**src/rtl/cam_fb_writer.sv**
```systemverilog
// rtl/cam_fb_writer.sv - double-buffered frame-buffer writer for the camera capture path
//
// Watches the capture stage's registered x/y/pixel outputs and writes each newly
// latched in-window pixel into one bank of a two-bank frame buffer. A completed
// frame (next start-of-frame seen while capturing) flips the banks so the display
// reader always has a stable, fully written frame in disp_bank.
//
// Ports:
//   pclk, reset_n           pixel clock, asynchronous active-low reset
//   enable, single          capture permit level, single-shot select (sampled at frame end)
//   x_coord, y_coord        column / row counters from the capture stage (x = 0 between pixels of a new row)
//   pixel_data              pixel byte, valid when x_coord changes
//   bram_we/addr/din        frame-buffer write port, addr = {bank, row*WIDTH+col}
//   disp_bank               bank holding the most recently completed frame
//   frame_valid             sticky: a frame has completed since reset
//   frame_done              one-cycle pulse per completed frame
//   busy                    waiting for start-of-frame or capturing
//   drop_count              saturating count of out-of-window pixels seen while capturing
module cam_fb_writer #(
    parameter int WIDTH  = 320,
    parameter int HEIGHT = 240,
    parameter int PIX_AW = 17
) (
    input  logic              pclk,
    input  logic              reset_n,
    input  logic              enable,
    input  logic              single,
    input  logic [9:0]        x_coord,
    input  logic [9:0]        y_coord,
    input  logic [7:0]        pixel_data,
    output logic              bram_we,
    output logic [PIX_AW:0]   bram_addr,
    output logic [7:0]        bram_din,
    output logic              disp_bank,
    output logic              frame_valid,
    output logic              frame_done,
    output logic              busy,
    output logic [7:0]        drop_count
);

    typedef enum logic [1:0] {
        S_IDLE     = 2'd0,
        S_WAIT_SOF = 2'd1,
        S_CAPTURE  = 2'd2
    } state_t;

    state_t            r_state;
    state_t            w_state_nxt;

    logic [9:0]        r_x_prev;
    logic [9:0]        r_y_prev;
    logic              r_wr_bank;
    logic              r_disp_bank;
    logic              r_frame_valid;
    logic              r_frame_done;
    logic              r_bram_we;
    logic [PIX_AW:0]   r_bram_addr;
    logic [7:0]        r_bram_din;
    logic [7:0]        r_drop_count;

    logic              w_pix_ev;
    logic              w_sof;
    logic              w_in_win;
    logic [9:0]        w_col;
    logic [PIX_AW-1:0] w_lin_addr;
    logic              w_busy;
    logic              w_wr;
    logic              w_drop;
    logic              w_frame_end;

    // A new pixel is any change of x to a non-zero value; x = 0 marks a row start.
    assign w_pix_ev   = (x_coord != r_x_prev) && (x_coord != 10'd0);
    // y_prev resets to all-ones so a clean frame start right after reset is caught,
    // while a reset in the middle of row 0 never sees x return to 0 with y = 0.
    assign w_sof      = (y_coord == 10'd0) && (x_coord == 10'd0) && (r_y_prev != 10'd0);
    assign w_col      = x_coord - 10'd1;
    assign w_in_win   = (32'(w_col) < WIDTH) && (32'(y_coord) < HEIGHT);
    assign w_lin_addr = PIX_AW'(32'(y_coord) * WIDTH + 32'(w_col));

    // State register
    always_ff @(posedge pclk or negedge reset_n) begin
        if (!reset_n) begin
            r_state <= S_IDLE;
        end else begin
            r_state <= w_state_nxt;
        end
    end

    // Next-state logic
    always_comb begin
        w_state_nxt = r_state;
        case (r_state)
            S_IDLE: begin
                if (enable) begin
                    w_state_nxt = S_WAIT_SOF;
                end
            end
            S_WAIT_SOF: begin
                if (!enable) begin
                    w_state_nxt = S_IDLE;
                end else if (w_sof) begin
                    w_state_nxt = S_CAPTURE;
                end
            end
            S_CAPTURE: begin
                // The sof that completes a frame also starts the next one.
                if (w_sof) begin
                    w_state_nxt = (single || !enable) ? S_IDLE : S_CAPTURE;
                end else if (!enable) begin
                    w_state_nxt = S_IDLE;
                end
            end
            default: w_state_nxt = S_IDLE;
        endcase
    end

    // Output / action decode
    always_comb begin
        w_busy      = 1'b0;
        w_frame_end = 1'b0;
        w_wr        = 1'b0;
        w_drop      = 1'b0;
        case (r_state)
            S_WAIT_SOF: begin
                w_busy = 1'b1;
            end
            S_CAPTURE: begin
                w_busy      = 1'b1;
                w_frame_end = w_sof;
                // Dropping enable stops writes on the very edge that samples it.
                w_wr        = enable && w_pix_ev && w_in_win;
                w_drop      = enable && w_pix_ev && !w_in_win;
            end
            default: ;
        endcase
    end

    // Datapath
    always_ff @(posedge pclk or negedge reset_n) begin
        if (!reset_n) begin
            r_x_prev      <= 10'd0;
            r_y_prev      <= 10'h3FF;
            r_wr_bank     <= 1'b0;
            r_disp_bank   <= 1'b1;
            r_frame_valid <= 1'b0;
            r_frame_done  <= 1'b0;
            r_bram_we     <= 1'b0;
            r_bram_addr   <= '0;
            r_bram_din    <= 8'd0;
            r_drop_count  <= 8'd0;
        end else begin
            r_x_prev     <= x_coord;
            r_y_prev     <= y_coord;
            r_bram_we    <= w_wr;
            r_frame_done <= w_frame_end;
            if (w_wr) begin
                r_bram_addr <= {r_wr_bank, w_lin_addr};
                r_bram_din  <= pixel_data;
            end
            if (w_drop && (r_drop_count != 8'hFF)) begin
                r_drop_count <= r_drop_count + 8'd1;
            end
            if (w_frame_end) begin
                r_frame_valid <= 1'b1;
                r_disp_bank   <= r_wr_bank;
                r_wr_bank     <= ~r_wr_bank;
            end
        end
    end

    assign bram_we     = r_bram_we;
    assign bram_addr   = r_bram_addr;
    assign bram_din    = r_bram_din;
    assign disp_bank   = r_disp_bank;
    assign frame_valid = r_frame_valid;
    assign frame_done  = r_frame_done;
    assign busy        = w_busy;
    assign drop_count  = r_drop_count;

endmodule
```
**config.mk**
```make
export PLATFORM = asap7
export DESIGN_NAME = cam_fb_writer
export DESIGN_NICKNAME = d
export VERILOG_FILES = /design/src/rtl/cam_fb_writer.sv
export SDC_FILE = /design/constraint.sdc
export NUM_CORES = 1
export LEC_CHECK = 0
export ABC_CLOCK_PERIOD_IN_PS = 1327
export BUFFER_PORTS_ARGS = -buffer_cell BUFx3_ASAP7_75t_R
export CORE_MARGIN = 1
export CORE_UTILIZATION = 40
export CORNER = TC
export DETAILED_ROUTE_END_ITERATION = 12
export GPL_TIMING_DRIVEN = 0
export PLACE_DENSITY = 0.62
export SLEW_MARGIN = 10
export SYNTH_ARGS = -nofsm -noshare
export SYNTH_HDL_FRONTEND = slang
export SYNTH_SLANG_ARGS = --single-unit
```
**constraint.sdc**
```tcl
# times in ps, capacitances in fF
create_clock -name pclk -period 1327 [get_ports pclk]
set_clock_uncertainty 5 [all_clocks]
set_input_delay 199.05 -clock pclk [delete_from_list [all_inputs] [get_ports pclk]]
set_output_delay 199.05 -clock pclk [all_outputs]
set_load 2 [all_outputs]
```
Word-level counts from Yosys, hierarchy flattened:

Index checks and enable logic that the tools add are counted.

* flip-flop bits (word level): 61
* bits of input ports: 32

* $add $sub $neg: 3
* multipliers: 1
* magnitude comparators: 2
* eq/ne operators: 7
* multiplexer cells: 11
* bitwise logic cells: 1
* reductions and logical operators: 18

Operator list (count)
* 10-bit logical NOT: 2
* 10-bit nonzero test: 2
* 17-bit by 10-bit adder with 17-bit output: 1
* 2-bit two-way mux: 6
* 10-bit by 3-bit multiplier with 11-bit output (second input constant): 1
* 10-bit by 8-bit < comparator with 1-bit output (second input constant): 1
* 10-bit by 9-bit < comparator with 1-bit output (second input constant): 1
* 10-bit != test: 1
* 10-bit by 1-bit subtractor with 10-bit output (second input constant): 1
* 8-bit by 1-bit adder with 8-bit output (second input constant): 1
* 1-bit logical AND: 8
* 8-bit != test (second input constant): 1
* 3-bit != test (second input constant): 2
* 2-bit case mux with 3 select lines: 1
* 1-bit two-way mux: 4
* 3-bit AND reduction: 1
* 2-bit by 1-bit equality test with 1-bit output (second input constant): 1
* 2-bit equality test (second input constant): 1
* 1-bit logical NOT: 2
* 2-bit logical NOT: 1
* 2-bit != test (second input constant): 1
* 2-bit OR reduction: 1
* 1-bit logical OR: 1
* 1-bit NOT: 1

Longest topological paths before layout:

Gate-level depths: netlist (run 1).

* word-level depth: 7
* mapped depth: 12

Worst setup path before layout (run 1):

Ideal clock, no wire load.

* kind: input to register
* from: input x_coord[3]
* to: register r_bram_addr[15] (netlist: bram_addr[15])
* library setup time: 18.9 ps
* arrival time: 591.2 ps
* setup slack: 712.0 ps
* stages on the path: 12
* buffers on the path: 0
* cells stage by stage: OR4x2 OR2x2 OR3x1 XOR2x2 FAx1 NOR2x1 AO31x2 MAJx2 OR5x1 OR2x2 XNOR2x1 OA21x2

* cells in the longest elaborated chain, start to end: 5
* elaborated cells on any way between the ends: 10
* classes of those cells: add/sub (2); order compare (1); eq/ne (1); mux (1); reduce/logical (5)

Ends and longest elaborated chain
* start, declared: line 28 `input logic [9:0] x_coord,`
* 10-bit by 1-bit subtractor with 10-bit output, or another cell as far along: line 76 `assign w_col = x_coord - 10'd1;`
* 10-bit by 9-bit < comparator with 1-bit output or 1-bit logical AND (tied branches): line 77, 72
* 1-bit logical AND, on equally long branches: line 77, 131
* 1-bit logical AND: line 131 `w_wr = enable && w_pix_ev && w_in_win;`
* 1-bit two-way mux: line 123 `case (r_state)`
* end signal, assigned: line 157 `r_bram_addr <= {r_wr_bank, w_lin_addr};`
* end, declared: line 57 `logic [PIX_AW:0] r_bram_addr;`

Several ways; a longest one is shown, not always the timed one.
A chain may end at the register's enable or synchronous reset.

Worst setup path after layout (run 1):

* from: input x_coord[0]
* to: register r_bram_addr[15] (netlist: bram_addr[15])

The elaborated chain is that of the path after synthesis.

==> results of run 1 <==
[power by group through the flow]
stage,Combinational (mW),Sequential (mW),Clock [mW]
6_report,0.0246,0.0384,0.0395
2_1_floorplan,0.0189,0.0395,0
3_3_place_gp,0.0245,0.0395,0
5_1_grt,0.0260,0.0384,0.0421
3_5_place_dp,0.0247,0.0396,0
4_1_cts,0.0247,0.0384,0.0402
[Yosys cell counts]
cell type,n
AO21x1,26
AO31x2,2
NOR3x1,4
AND2x2,10
OR3x2,1
DFFASRHQNx1,61
AND3x1,24
NAND2x1,20
XOR2x2,12
OA21x2,14
AO22x1,3
OR5x1,3
XNOR2x2,31
NAND2x2,1
OR4x2,2
OAI21x1,3
OR4x1,9
OAI22x1,1
AO32x1,2
FAx1,3
AOI21x1,7
INVx2,1
OR2x2,6
BUFx3,1
XNOR2x1,1
INVx1,52
NAND3x1,1
OR3x1,6
MAJx2,2
TIEHIx1,1
NOR2x1,6
OA211x2,7
AND4x1,6
BUFx2,12
[flip-flops by register name, indices dropped and copies added, names as in the netlist]
signal / count
r_y_prev: 10
frame_valid: 1
bram_we: 1
bram_din: 8
r_state: 2
drop_count: 8
r_x_prev: 10
bram_addr: 18
disp_bank: 1
frame_done: 1
r_wr_bank: 1
[metal layers]
layer	share of wire	GRT usage	wire length, µm	vias to the layer above
M1	-	-	-	1335
M2	0.43	0.1581	401	1870
M3	0.45	0.1217	422	166
M4	0.068	0.02339	63	36
M5	0.045	0.03147	42	0
M6	0	0	0	0
M7	0	0	0	-
[worst max path at each step]
stage	endpoint	from	slack [ps]	cells past startpoint
after floorplan	bram_addr[15]$_DFFE_PN0P_	x_coord[3]	712	12
after global placement	bram_addr[15]$_DFFE_PN0P_	x_coord[0]	674	13
after detailed placement	bram_addr[15]$_DFFE_PN0P_	x_coord[0]	672	13
after CTS	bram_addr[15]$_DFFE_PN0P_	x_coord[0]	735	13
after global routing	bram_addr[15]$_DFFE_PN0P_	x_coord[0]	728	13
final	bram_addr[15]$_DFFE_PN0P_	x_coord[0]	734	13
[metrics by stage]
step             util  cells  power (mW)  hold slack [ps]
2_1_floorplan       -    401     0.05837            48.90
3_3_place_gp   0.4981    553     0.06401            51.21
3_5_place_dp   0.4981    553     0.06423            51.76
4_1_cts        0.5130    569      0.1034            51.31
5_1_grt        0.5130    569      0.1066            53.33
6_report       0.5130    569      0.1025            51.18
[final cells by class]
cell class                 count  area, µm²  area share
multi-input combinational    213      24.33      0.3815
sequential                    61      23.12      0.3625
clock inverter                 6     0.7582     0.01189
inverter                      53      2.333     0.03657
buffer                        13     0.9623     0.01509
timing repair buffer          70      6.124     0.09600
tie                           61      2.668     0.04183
clock buffer                  10      1.094     0.01714
tap                           82      2.391     0.03749
[worst max-delay path, stage by stage]
cell and delay [ps]:
BUFx3 21, OR4x2 56, OR2x2 33, OR3x1 32, XOR2x2 31, FAx1 48, NOR2x1 27, AO31x2 26
MAJx2 32, OR5x1 57, OR2x2 34, XNOR2x1 12, OA21x2 22
[cells by family after synthesis]
group,count (synthesis)
buffers and inverters,66
other,1
AND/OR/NAND/NOR,99
flip-flops,61
XOR/XNOR,44
AO/OA/AOI/OAI,65
adder cells (fa/ha/maj),5
==> summary.md, run 1 <==
| Metric | Value |
|---|---|
| Part of the power in registers | 0.375 |
| Worst reg2reg path startpoint | r_x_prev[0]$_DFF_PN0_ |
| Status | finished clean |
| Critical setup path kind | in2reg |
| CTS tree | done |
| Post-synthesis simple-gate area fraction | 0.1863 |
| FF+latch count, synth | 61 |
| Antenna Nets Post-Route | 0 |
| FMAX | 1685 MHz |
| Final min period | 593.4 ps |
| Clk sinks | 61 |
| Iter 0 DRT Violations | 44 |
| Post-route DRC violation count | 0 |
| Diodes inserted | 0 |
| Sw power | 0.03488 mW |
| Final slew viol count | 0 |
| Worst IR drop on VDD | 0.7700 mV |
| Clk slew on worst S/H paths | 23 ps |
| Max Cap Violations | 0 |
| Worst endpoint required time | 1366 ps |
| PostCTS Resize Cnt | 0 |
| Power per cell area | 1607 mW/mm² |
| H-tree levels | 3 |
| First-pass GRT wire length | 1.543 mm |
| Chip width | 13.27 µm |
| CTS buffer count | 9 |
| Worst-skew pair later-pin latency | 63 ps |
| Total GRT Usage | 0.06740 |
| Adder-cell share of the synthesized area | 0.01722 |
| Setup tns final | 0 ps |
| Most frequent cells in the layout | BUFx3, DFFASRHQNx1, TIEHIx1 |
| Sequential cell area fraction in the yosys report | 0.4552 |
| Critical path startpoint category | primary input |
| Combinational Power Share | 0.240 |
| Yosys top cell area share | 0.4552 |
| Crit share post-route | 0.4472 |
| Min-delay worst type | reg2reg |
| Initial core utilization | 0.4085 |
| Mapped cell area | 50.80 µm² |
| Post-Place Setup Slack | 671.6 ps |
| Ys Warns | 1 |
| Final wirelength | 929 µm |
| Critical Path Sink Type | flip-flop |
| Worst Hold End | frame_valid$_DFFE_PN0P_ |
| Worst slew margin | 0.3410 |
| Port Buffers | 70 |
| Fillers | 670 |
| Final Hold Fails | 0 |
| Core area | 124.3 µm² |
| Postcts setup bufs | 0 |
| Wirelength per Cell | 1.633 µm |
| Row count | 41 |
| Pleak | 49.72 nW |
| Int Power | 0.06758 mW |
| Netlist cell types | 34 |
| Crit Path Max Fanout | 7 |
| Clock Power Share | 0.385 |
| Design Area, Final | 63.79 µm² |
| Hpwl dp | 725.7 µm |
| XOR/XNOR Fraction of Synth Area | 0.1392 |
| WHS Path Cells | 1 |
| Slew at the pin with the worst max-slew slack | 210.9 ps |
| Synth area leaders | DFFASRHQNx1, XNOR2x2, AO21x1 |
| Cts hold-fix bufs | 0 |
| Synth-to-layout area growth | 25.57% |
| RSZ-0062 raised after global routing | false |
| GPL Wtd Cong | 0.5013 |
| Clock Path Buffers | 2 |
| Die area | 176.1 µm² |
| Post-DP Area | 61.94 µm² |
| Gr ovfl total | 0 |
| Largest area contributor in the netlist | DFFASRHQNx1 |
| Avg Vias per Cell | 5.988 |
| Number of global-route vias before repair | 3239 |
| Setup Viol. Count Final | 0 |
| Most common cell after layout, fill and taps aside | BUFx3 |
| Layout cell share with drive strength beyond 1 | 0.3860 |
| Reg2reg path depth | 10 |
| Main combinational cell family by area after synthesis | simple AND/OR/NAND/NOR gates |
| Final WS setup | 733.6 ps |
| First-pass DRT Iterations | 3 |
| Synthesized area per cell | 0.1490 µm² |
| Switching power share of the total | 0.3402 |
| CTS Root Cell | BUFx4 |
| DR vias | 3407 |
| R2R Setup Slk | 937 ps |
| Die Span Y | 13.27 µm |
| Largest net degree at the start of global routing | 62 |
| Final #Nets | 517 |
| Post-synthesis cell count | 341 |
| Worst hold start | frame_valid$_DFFE_PN0P_ |
| Worst EP arrival | 632 ps |
| Top Ports | 71 |
| Post-synthesis compound-gate area fraction | 0.1363 |
| Reg2reg end | bram_addr[8]$_DFFE_PN0P_ |
Note: power is estimated with default switching activity, not from simulation.
==> run 2: changes to the inputs <==
Settings changed: ABC_AREA set to 1, ABC_CLOCK_PERIOD_IN_PS 1327 to 560.
Clock period 1327 ps to 560 ps, I/O delays scaled along.
==> run 2 against run 1 <==
First-iteration DRC count up 39%. Clock power rose by 130%. Sequential share of layout area down 1.6 points. Critical path type unchanged. Critical endpoint is now bram_addr[12]$_DFFE_PN0P_.
==> summary.md, run 2 <==
| Metric | Value |
|---|---|
| Status | finished clean (unchanged) |
| Total GRT Usage | 0.06801 (was 0.06740) |
| Number of global-route vias before repair | 3434 (was 3239) |
| Sequential cell area fraction in the yosys report | 0.4292 (was 0.4552) |
| Row count | 42 (was 41) |
| Critical Path Start | x_coord[1] (was x_coord[0]) |
| Final wirelength | 937 µm (was 929 µm) |
| CTS Root Cell | BUFx4 (unchanged) |
| Reg2reg path depth | 11 (was 10) |
| Switching power share of the total | 0.3188 (was 0.3402) |
| Worst endpoint required time | 597 ps (was 1366 ps) |
| Largest net degree at the start of global routing | 62 (unchanged) |
| M3 wire length | 436 µm (was 422 µm) |
| Final min period | 424.2 ps |
| Final slew viol count | 0 (unchanged) |
| Critical path startpoint category | primary input (unchanged) |
| Yosys top cell area share | 0.4292 (was 0.4552) |
| Wirelength per Cell | 1.519 µm (was 1.633 µm) |
| Synthesized area per cell | 0.1392 µm² (was 0.1490 µm²) |
| Crit Path Max Fanout | 6 (was 7) |
| Fillers | 744 (was 670) |
| Synth area leaders | DFFASRHQNx1, XOR2x2, NOR2x1 (was DFFASRHQNx1, XNOR2x2, AO21x1) |
| Postcts setup bufs | 0 (unchanged) |
| Top Ports | 71 (unchanged) |
| Port Buffers | 70 (unchanged) |
| Clock Path Buffers | 2 (unchanged) |
| Pleak | 52.02 nW (was 49.72 nW) |
| Slowest stage cell, crit path | FAx1 (was OR5x1) |
| DP Cell Count | 601 (was 553) |
| Synth-to-layout area growth | 23.84% (was 25.57%) |
| Critical setup path kind | in2reg (unchanged) |
| Diodes inserted | 0 (unchanged) |
| Ys Warns | 1 (unchanged) |
| Most common cell after layout, fill and taps aside | INVx1 (was BUFx3) |
| R2R Setup Slk | 233 ps (was 937 ps) |
| Ys async rst share | 1.000 (unchanged) |
| Crit path largest cell delay | 40 ps (was 57 ps) |
| Initial core utilization | 0.4111 (was 0.4085) |
| Clk slew on worst S/H paths | 20 ps (was 23 ps) |
| Reg2reg end | drop_count[5]$_DFFE_PN0P_ (was bram_addr[8]$_DFFE_PN0P_) |
| Worst slew margin | 0.3733 (was 0.3410) |
| CTS tree | done (unchanged) |
| Post-synth top flop | DFFASRHQNx1 (unchanged) |
| Worst IR drop on VDD | 1.221 mV (was 0.7700 mV) |
| Die area | 185.1 µm² (was 176.1 µm²) |
| Setup tns final | 0 ps (unchanged) |
| CP Capture Point | bram_addr[12]$_DFFE_PN0P_ (was bram_addr[15]$_DFFE_PN0P_) |
| WL M2 | 379 µm (was 401 µm) |
| Hpwl dp | 756.4 µm (was 725.7 µm) |
| Int Power | 0.1783 mW (was 0.06758 mW) |
| Part of the power in registers | 0.392 (was 0.375) |
| Crit-path cells | BUFx3, BUFx6f, NOR2x2, NAND2x2, OR2x2, NOR2x1, XOR2x2, OR2x2, FAx1, NOR2x1, INVx1, OAI21x1, AOI21x1, NAND2x1, AND2x2, OR3x1, OAI21x1 (was BUFx3, OR4x2, OR2x2, OR3x1, XOR2x2, FAx1, NOR2x1, AO31x2, MAJx2, OR5x1, OR2x2, XNOR2x1, OA21x2) |
| Avg Vias per Cell | 5.626 (was 5.988) |
| Min-delay worst type | in2reg (was reg2reg) |
| M4 routed WL | 79 µm (was 63 µm) |
| Clock Power Share | 0.353 (was 0.385) |
| Crit share post-route | 0.7575 |
| Total power draw | 0.2618 mW (was 0.1025 mW) |
| Worst EP arrival | 461 ps (was 632 ps) |
| Combinational Power Share | 0.255 (was 0.240) |
| H-tree levels | 3 (unchanged) |
| RSZ-0062 raised after global routing | false (unchanged) |
| Synth top cells by count | INVx1, DFFASRHQNx1, NOR2x1 (was DFFASRHQNx1, INVx1, XNOR2x2) |
| Mapped cell area | 53.87 µm² (was 50.80 µm²) |
| Worst-skew pair later-pin latency | 62 ps (was 63 ps) |
| Post-synthesis cell count | 387 (was 341) |
| Max Cap Violations | 0 (unchanged) |
| Final #Nets | 563 (was 517) |
| Chip width | 13.61 µm (was 13.27 µm) |
| Largest register FFs | 18 (unchanged) |
| Largest area contributor in the netlist | DFFASRHQNx1 (unchanged) |
| Core area | 131.0 µm² (was 124.3 µm²) |
| Cell with the most instances after synthesis | INVx1 (was DFFASRHQNx1) |
| Gr ovfl total | 0 (unchanged) |
| Setup Viol. Count Final | 0 (unchanged) |
| Critical Path Sink Type | flip-flop (unchanged) |
| Die Span Y | 13.61 µm (was 13.27 µm) |
| Power per cell area | 3924 mW/mm² (was 1607 mW/mm²) |
| Netlist cell types | 35 (was 34) |
| Sw power | 0.08346 mW (was 0.03488 mW) |
| Worst hold slack | 16.23 ps (was 51.18 ps) |
| Antenna Nets Post-Route | 0 (unchanged) |
| Most frequent cells in the layout | INVx1, BUFx3, DFFASRHQNx1, TIEHIx1, NOR2x1 (was BUFx3, DFFASRHQNx1, TIEHIx1) |
| Layout cell share with drive strength beyond 1 | 0.3189 (was 0.3860) |
| DR vias | 3471 (was 3407) |
| GPL Wtd Cong | 0.5360 (was 0.5013) |
| FMAX | 2357 MHz |
| Slew at the pin with the worst max-slew slack | 200.6 ps (was 210.9 ps) |
| Final std cells w/o fill | 617 (was 569) |
| CTS buffer count | 9 (unchanged) |
| First-pass GRT wire length | 1.581 mm (was 1.543 mm) |
| Clk sinks | 61 (unchanged) |
| Iter 0 DRT Violations | 61 (was 44) |
| PostCTS Resize Cnt | 0 (unchanged) |
| Cts hold-fix bufs | 0 (unchanged) |
| First-pass DRT Iterations | 2 (was 3) |
| Final Hold Fails | 0 (unchanged) |
| Post-route DRC violation count | 0 (unchanged) |
| Worst reg2reg path startpoint | drop_count[0]$_DFFE_PN0P_ (was r_x_prev[0]$_DFF_PN0_) |
| FF+latch count, synth | 61 (unchanged) |
| Worst hold start | y_coord[3] (was frame_valid$_DFFE_PN0P_) |
## run 2: worst min-delay path by stage
stage	end	slack, ps	depth (start not counted)
floorplan	bram_addr[12]$_DFFE_PN0P_	50	1
CTS	r_y_prev[3]$_DFF_PN1_	13	1
global placement	bram_addr[4]$_DFFE_PN0P_	52	1
global route	r_y_prev[3]$_DFF_PN1_	10	1
finish	r_y_prev[3]$_DFF_PN1_	16	1
detailed placement	bram_addr[4]$_DFFE_PN0P_	52	1
## run 2: critical path, delay by kind of cell
| family | cells | cell delay (ps) |
|---|---|---|
| buf+inv | 3 | 51 |
| fa+ha+maj | 1 | 40 |
| xor+xnor | 1 | 32 |
| compound gates | 3 | 43 |
| simple gates | 9 | 208 |
## run 2: routing by layer
metal  track usage  part of all wire  up-vias
M7               0                 0        -
M4         0.02505             0.084       39
M2          0.1519              0.40     1870
M1               -                 -     1403
M3          0.1275              0.47      159
M6               0                 0        0
M5         0.03169             0.045        0
## run 2: logic make-up (layout without fill, tap and decap cells)
family / Yosys count / count (layout) / share of synthesized area
other: 1 / 61 / 0.0008119
buffers and inverters: 88 / 174 / 0.08254
AOI/OAI and AO/OA: 77 / 77 / 0.1502
xor gates and xnor gates: 38 / 38 / 0.1131
and+or+nand+nor: 119 / 119 / 0.2127
DFF: 61 / 61 / 0.4292
adders and majority gates: 3 / 3 / 0.01137
## run 2: power groups by stage
stage	combinational (mW)	sequential (mW)	clock, mW
after floorplan	0.0510	0.105	0
after global placement	0.0666	0.105	0
after detailed placement	0.0672	0.106	0
after CTS	0.0673	0.103	0.0949
after global routing	0.0708	0.103	0.0997
final	0.0667	0.103	0.0924
## run 2: final cells by class
| class | count | area, µm² | area share |
|---|---|---|---|
| Buffer | 8 | 0.9185 | 0.01377 |
| Clock buffer | 13 | 1.414 | 0.02120 |
| Inverter | 80 | 3.528 | 0.05288 |
| Sequential cell | 61 | 23.12 | 0.3466 |
| Tie cell | 61 | 2.668 | 0.03999 |
| Clock inverter | 3 | 0.2333 | 0.003497 |
| Timing Repair Buffer | 70 | 6.124 | 0.09178 |
| Multi-Input combinational cell | 237 | 26.26 | 0.3936 |
| Tap cell | 84 | 2.449 | 0.03671 |
## run 2: stage by stage
stage / worst slack, ps / utilization / cell area (µm²)
6_report: 135.8 / 0.5091 / 66.72
5_1_grt: 122.1 / 0.5091 / 66.72
4_1_cts: 136.1 / 0.5091 / 66.72
3_5_place_dp: 63.55 / 0.4966 / 65.07
3_3_place_gp: 68.00 / 0.4966 / 65.07
2_1_floorplan: 104.4 / - / 56.50
